**config.mk**
```make
export PLATFORM = ihp-sg13g2
export DESIGN_NAME = vend_sequencer
export DESIGN_NICKNAME = d
export VERILOG_FILES = /design/src/rtl/vend_sequencer.sv
export SDC_FILE = /design/constraint.sdc
export NUM_CORES = 1
export LEC_CHECK = 0
export ABC_CLOCK_PERIOD_IN_PS = 990
export BUFFER_PORTS_ARGS = -buffer_cell sg13g2_buf_2
export CORE_AREA = 30 30 93 96
export DETAILED_ROUTE_END_ITERATION = 12
export DIE_AREA = 0 0 123 126
export PLACE_DENSITY = 0.53
export SYNTH_ARGS = -nofsm -noshare
export SYNTH_HDL_FRONTEND = slang
export SYNTH_SLANG_ARGS = --single-unit
```
**constraint.sdc**
```tcl
create_clock -name clk -period 0.99 [get_ports clk]
set_input_delay 0 -clock clk [delete_from_list [all_inputs] [get_ports clk]]
set_output_delay 0 -clock clk [all_outputs]
set_load 0.01 [all_outputs]
```
**src/rtl/vend_sequencer.sv**
```systemverilog
`default_nettype none
// +----------------------------------------------------------------------------+
// | vend_sequencer: issues product / dime / nickel actuator commands with a    |
// | four-phase ack. Optional ack timeout enabled by defining VEND_TIMEOUT_EN.  |
// | Revision: 1.0                                                              |
// +----------------------------------------------------------------------------+
module vend_sequencer #(
  parameter int TIMEOUT_CYCLES = 255
) (
  input  logic       clk,
  input  logic       rst,
  input  logic       req_valid,
  output logic       req_ready,
  input  logic       req_dispense,
  input  logic [2:0] req_change,
  input  logic       act_ack,
  output logic       act_product,
  output logic       act_dime,
  output logic       act_nickel,
  output logic       busy,
  output logic       done,
  output logic       fault
);

  typedef enum logic [2:0] {
    S_IDLE   = 3'd0,
    S_PROD   = 3'd1,
    S_DIME   = 3'd2,
    S_NICKEL = 3'd3,
    S_REL    = 3'd4,
    S_FAULT  = 3'd5
  } state_t;

  state_t     state, state_nxt;
  logic [2:0] remaining, remaining_nxt;
  logic       flag, flag_nxt;
  logic       done_nxt;

  if (TIMEOUT_CYCLES < 1 || TIMEOUT_CYCLES > 255) begin : g_bad_timeout
    $error("TIMEOUT_CYCLES must fit the 8-bit timeout counter (1..255)");
  end

  // Next command from the outstanding work; S_IDLE means the sequence is finished.
  function automatic state_t pick(input logic f, input logic [2:0] r);
    if (f)              return S_PROD;
    else if (r >= 3'd2) return S_DIME;
    else if (r == 3'd1) return S_NICKEL;
    else                return S_IDLE;
  endfunction

`ifdef VEND_TIMEOUT_EN
  localparam logic [7:0] TMO_LAST = 8'(TIMEOUT_CYCLES - 1);
  logic [7:0] tmo_cnt;
  logic       in_wait, nxt_wait;

  assign in_wait  = (state == S_PROD) || (state == S_DIME) ||
                    (state == S_NICKEL) || (state == S_REL);
  assign nxt_wait = (state_nxt == S_PROD) || (state_nxt == S_DIME) ||
                    (state_nxt == S_NICKEL) || (state_nxt == S_REL);

  always_ff @(posedge clk or posedge rst) begin
    if (rst)                                 tmo_cnt <= '0;
    else if (nxt_wait && state_nxt != state) tmo_cnt <= '0;
    else if (in_wait)                        tmo_cnt <= tmo_cnt + 8'd1;
  end
`endif

  always_comb begin
    state_nxt     = state;
    remaining_nxt = remaining;
    flag_nxt      = flag;
    done_nxt      = 1'b0;
    case (state)
      S_IDLE: begin
        if (req_valid) begin
          flag_nxt      = req_dispense;
          remaining_nxt = req_change;
          if (req_change > 3'd4) begin
            state_nxt = S_FAULT;
          end else begin
            state_nxt = pick(req_dispense, req_change);
            done_nxt  = (pick(req_dispense, req_change) == S_IDLE);
          end
        end
      end
      S_PROD: begin
        if (act_ack) begin
          flag_nxt  = 1'b0;
          state_nxt = S_REL;
        end
      end
      S_DIME: begin
        if (act_ack) begin
          remaining_nxt = remaining - 3'd2;
          state_nxt     = S_REL;
        end
      end
      S_NICKEL: begin
        if (act_ack) begin
          remaining_nxt = remaining - 3'd1;
          state_nxt     = S_REL;
        end
      end
      S_REL: begin
        if (!act_ack) begin
          state_nxt = pick(flag, remaining);
          done_nxt  = (pick(flag, remaining) == S_IDLE);
        end
      end
      S_FAULT: state_nxt = S_FAULT;
      default: state_nxt = S_IDLE;
    endcase
`ifdef VEND_TIMEOUT_EN
    if (in_wait && tmo_cnt == TMO_LAST) begin
      state_nxt = S_FAULT;
      done_nxt  = 1'b0;
    end
`endif
  end

  always_ff @(posedge clk or posedge rst) begin
    if (rst) begin
      state     <= S_IDLE;
      remaining <= 3'd0;
      flag      <= 1'b0;
      done      <= 1'b0;
    end else begin
      state     <= state_nxt;
      remaining <= remaining_nxt;
      flag      <= flag_nxt;
      done      <= done_nxt;
    end
  end

  // Moore outputs: commands drop the cycle after ack is sampled because the state has moved to REL.
  assign req_ready   = (state == S_IDLE);
  assign busy        = (state != S_IDLE);
  assign fault       = (state == S_FAULT);
  assign act_product = (state == S_PROD);
  assign act_dime    = (state == S_DIME);
  assign act_nickel  = (state == S_NICKEL);

endmodule
`default_nettype wire

```
After elaboration in Yosys (flattened, before gate mapping)
Index checks and enable logic that the tools add are counted.
- register bits: 8
- bits of input ports: 8
- word-level logic and storage cells: 58
- add/sub/neg operators: 2
- $lt $le $gt $ge: 3
- equality and inequality tests: 13
- multiplexer cells: 26
- reductions and logical operators: 10
- operators with widths (cell ; count):
    two-way mux 3 bit ; 11
    two-way mux 2 bit ; 6
    case mux 3 bit (4 select lines) ; 1
    != test 2 bit (second input constant) ; 5
    equality test 3 x 1 -> 1 bit (second input constant) ; 3
    zero test 3 bit ; 3
    case mux 3 bit (3 select lines) ; 1
    equality test 3 x 2 -> 1 bit (second input constant) ; 2
    equality test 3 bit (second input constant) ; 2
    greater-or-equal comparator 3 x 2 -> 1 bit (second input constant) ; 2
    AND reduction 3 bit ; 2
    nonzero test 3 bit ; 2
    two-way mux 1 bit ; 5
    case mux 1 bit (2 select lines) ; 2
    AND reduction 4 bit ; 1
    greater-than comparator 3 bit (second input constant) ; 1
    OR reduction 3 bit ; 1
    subtractor 3 x 1 -> 3 bit (second input constant) ; 1
    subtractor 3 x 2 -> 3 bit (second input constant) ; 1
    != test 2 x 1 -> 1 bit (second input constant) ; 1
    nonzero test 2 bit ; 1

Longest topological paths before layout
- depth after elaboration: 11
- mapped depth: 5
- gate-level depth less buffers: 4

Worst setup path before layout
OpenSTA, ideal clock, no wires.
- kind: register to register
- start: reg state[1]
- end: reg remaining[1]
- library setup time: 0.130 ns
- arrival: 0.710 ns
- slack: 0.150 ns
- cell stages (with the launch flop): 6
- buffers on the path: 1
- period minus slack after synthesis: 0.840 ns
- path through: dfrbpq_1 > buf_8 > mux2_1 > a22oi_1 > nor2_1 > nor3_1
- word-level cells in the longest chain between the ends: 3
- ends and longest elaborated chain (item ; RTL line ; RTL):
    from (decl) ; 34 ; state_t state, state_nxt;
    from (signal assigned) ; 128 ; state <= state_nxt;
    equality test 3 x 2 -> 1 bit / zero test 3 bit (equally long branches) ; 73 ; case (state)
    != test 2 bit (no line) / nonzero test 3 bit (equally long branches) ; -- ;
    AND reduction 4 bit (no line) ; -- ;
    to (signal assigned) ; 129 ; remaining <= remaining_nxt;
    to (decl) ; 35 ; logic [2:0] remaining, remaining_nxt;
Several ways; a longest one is shown, not always the timed one.
A chain may end at the register's enable or synchronous reset.

Worst setup path after layout
- start: reg state[1]
- end: reg state[1]
- word-level cells in the longest chain between the ends: 4
- ends and longest elaborated chain (item ; RTL line):
    equality test 3 x 1 -> 1 bit / equality test 3 x 2 -> 1 bit (equally long branches) ; 73
    OR reduction 3 bit (no line) ; --
    != test 2 x 1 -> 1 bit (no line) ; --
    AND reduction 3 bit (no line) ; --
Several ways; a longest one is shown, not always the timed one.

==> impl_metrics.json <==
{
  "yosysTopAreaCellShare_pct": 32.2,
  "cap_violations": 0,
  "crit_path_max_fanout": 8,
  "clock_latency_ps": 150,
  "cts_tree": "done",
  "first_global_vias": 672,
  "grt_antenna_before_repair": 0,
  "drv_slew": 0,
  "wirelength_mm": 2.64,
  "layout-drive-gt1-share_pct": 22.4,
  "core_area_mm2": 0.00401,
  "cts_buffers": 3,
  "cp-start-kind": "flip-flop",
  "nets": 117,
  "setup_viol": 0,
  "area_growth_syn_to_layout_pct": 9.24,
  "dr.pass1.iters": 4,
  "placed_cell_area_mm2": 0.00129,
  "clk_pin_slew_worst_paths_ps": 50,
  "netlist_area_mm2": 0.00122,
  "power.leakage_nw": 173,
  "vias_per_cell": 6.19,
  "ys.flop_type": "dfrbpq_1",
  "max_freq_mhz": 1100,
  "ant_nets": 0,
  "seq_area_frac_synth_pct": 32.2,
  "antenna_cells": 0,
  "clock_path_buffers": 2,
  "worstMarginPinSlew_ps": 231,
  "worst_hold_path_type": "input pin to flip-flop",
  "start_util_pct": 30.4,
  "setup-tns-final_ps": 0,
  "grt_pass1_wl_mm": 4.08,
  "yosys.area.top_type": "dfrbpq_1",
  "critical_path_required_ps": 1020,
  "io_buffers": 14,
  "clock-skew-final_ps": 0.836,
  "drv_fanout": 0,
  "period_minus_slack_ps": 909,
  "dp_hpwl_mm": 2.15,
  "taps": 0,
  "wl_per_cell_um": 24.7,
  "row_count": 17,
  "criticalPathCategory": "flip-flop to flip-flop",
  "routabilityCongestion": 0.504,
  "powerDensity_mw_per_mm2": 1210,
  "die_h_um": 126,
  "ir_worst_vdd_mv": 5.37,
  "status": "completed",
  "vias": 662,
  "synth_fp_nets": 95,
  "ys_top_cells_by_area": "dfrbpq_1 32%, o21ai_1 6.7%, a21oi_1 5.2%",
  "yosysUniqueCellTypes": 29,
  "cp.arrival_ps": 940,
  "root_buffer": "buf_2",
  "synth_area_per_cell_um2": 14.0,
  "synth-seq-cells": 8,
  "cp-end-kind": "flip-flop",
  "globalRouteTotalUtil_pct": 2.38,
  "drc": 0,
  "hold_violations": 0,
  "cts_max_level": 1,
  "die-area_mm2": 0.0155,
  "grt_max_degree": 9,
  "die_width_um": 123,
  "overflow": 0,
  "slew-limit-headroom_pct": 90.8,
  "drtIter0Drc": 19,
  "ys_warn_count": 1,
  "rsz0062_at_grt": "no",
  "final_cell_area_mm2": 0.00133,
  "ios": 15,
  "syn_inst": 87,
  "cts.sinks": 8,
  "fin_crit_sh_pct": 91.9
}
kinds of logic after synthesis:
group	Yosys count	share of synthesized area, %
AND/OR/NAND/NOR	38	30.4
AO/OA/AOI/OAI	23	19.1
buffers and inverters	14	12.7
flip-flops	8	32.2
multiplexers	3	4.47
XOR/XNOR	1	1.19
per-layer routing:
layer	vias up	wire length (µm)	global-route usage, %
Metal2	305	1270	5.23
Metal5	-	0	0
Metal1	350	-	-
Metal4	0	19	0
Metal3	7	1360	4.37
worst max-delay path: stages (launching register included):
cell	delay, ps
dfrbpq_2	230
buf_2	120
nor3_2	160
nand2_1	90
o21ai_1	90
mux2_1	110
metrics by stage:
step | instances | power (W) | hold slack (ps) | worst slack (ps) | utilization [%]
after floorplan | 87 | 0.00135 | 81.1 | 150 | -
after global placement | 103 | 0.00149 | 183 | 91.9 | 32.3
after detailed placement | 103 | 0.00147 | 187 | 79.3 | 32.3
after CTS | 106 | 0.00160 | 25.6 | 67.7 | 32.9
after global routing | 107 | 0.00172 | 33.9 | 16.2 | 33.2
final | 107 | 0.00161 | 36.4 | 80.5 | 33.2
power breakdown:
part | internal, W | switching, W
sequential | 0.000627 | 0.000108
clock | 0.0000598 | 0.0000634
combinational | 0.000342 | 0.000411
placed cells by master (no fill, tap or decap), types with 2 or more instances in the layout:
cell type	count
a22oi_1	2
mux2_1	3
a21o_1	4
a21oi_1	7
and2_1	5
o21ai_1	9
dfrbpq_1	7
buf_2	19
nand4_1	4
buf_1	6
nand3_1	3
nor3_1	2
nor2_1	8
nand2_1	5
inv_1	9
or3_1	2
sequential cells by signal, indices dropped and copies added, names as in the netlist:
register   flops
done           1
flag           1
remaining      3
state          3
repair_timing:
| item | 4_1_cts | 5_1_grt |
|---|---|---|
| hold buffers | 0 | 0 |
| setup endpoints to repair | 0 | 2 |
| resized for setup | 0 | 1 |
| hold endpoints to repair | 0 | 0 |
| setup buffers | 0 | 1 |
synthesized netlist by cell type (2+ instances only):
| cell | n |
|---|---|
| and2_1 | 5 |
| nand4_1 | 4 |
| dfrbpq_1 | 8 |
| a21o_1 | 4 |
| or3_1 | 2 |
| a21oi_1 | 7 |
| a22oi_1 | 2 |
| nor2_1 | 8 |
| nand2_1 | 5 |
| buf_4 | 2 |
| mux2_1 | 3 |
| nor3_1 | 2 |
| inv_1 | 9 |
| nand3_1 | 3 |
| o21ai_1 | 9 |
final cells by class:
type                    count  area (µm²)
multi-input cells          65         671
clock buffers               3        27.2
inverters                   9        49.0
repair buffers             22         189
fillers                   267        2680
flip-flops and latches      8         394
path summary, 6_finish.rpt:
path                               startpoint           end  slack, ps  depth (start not counted)
worst min register to register   remaining[2]  remaining[2]        350                          2
worst min-delay path            req_change[2]          done         40                          2
min in group asynchronous                 rst      state[1]        250                          2
worst max-delay path                 state[1]      state[1]         80                          5
worst max register to register       state[1]      state[1]         80                          5
max in group asynchronous                 rst      state[1]        720                          2
Power figures use the tool's default switching activity.
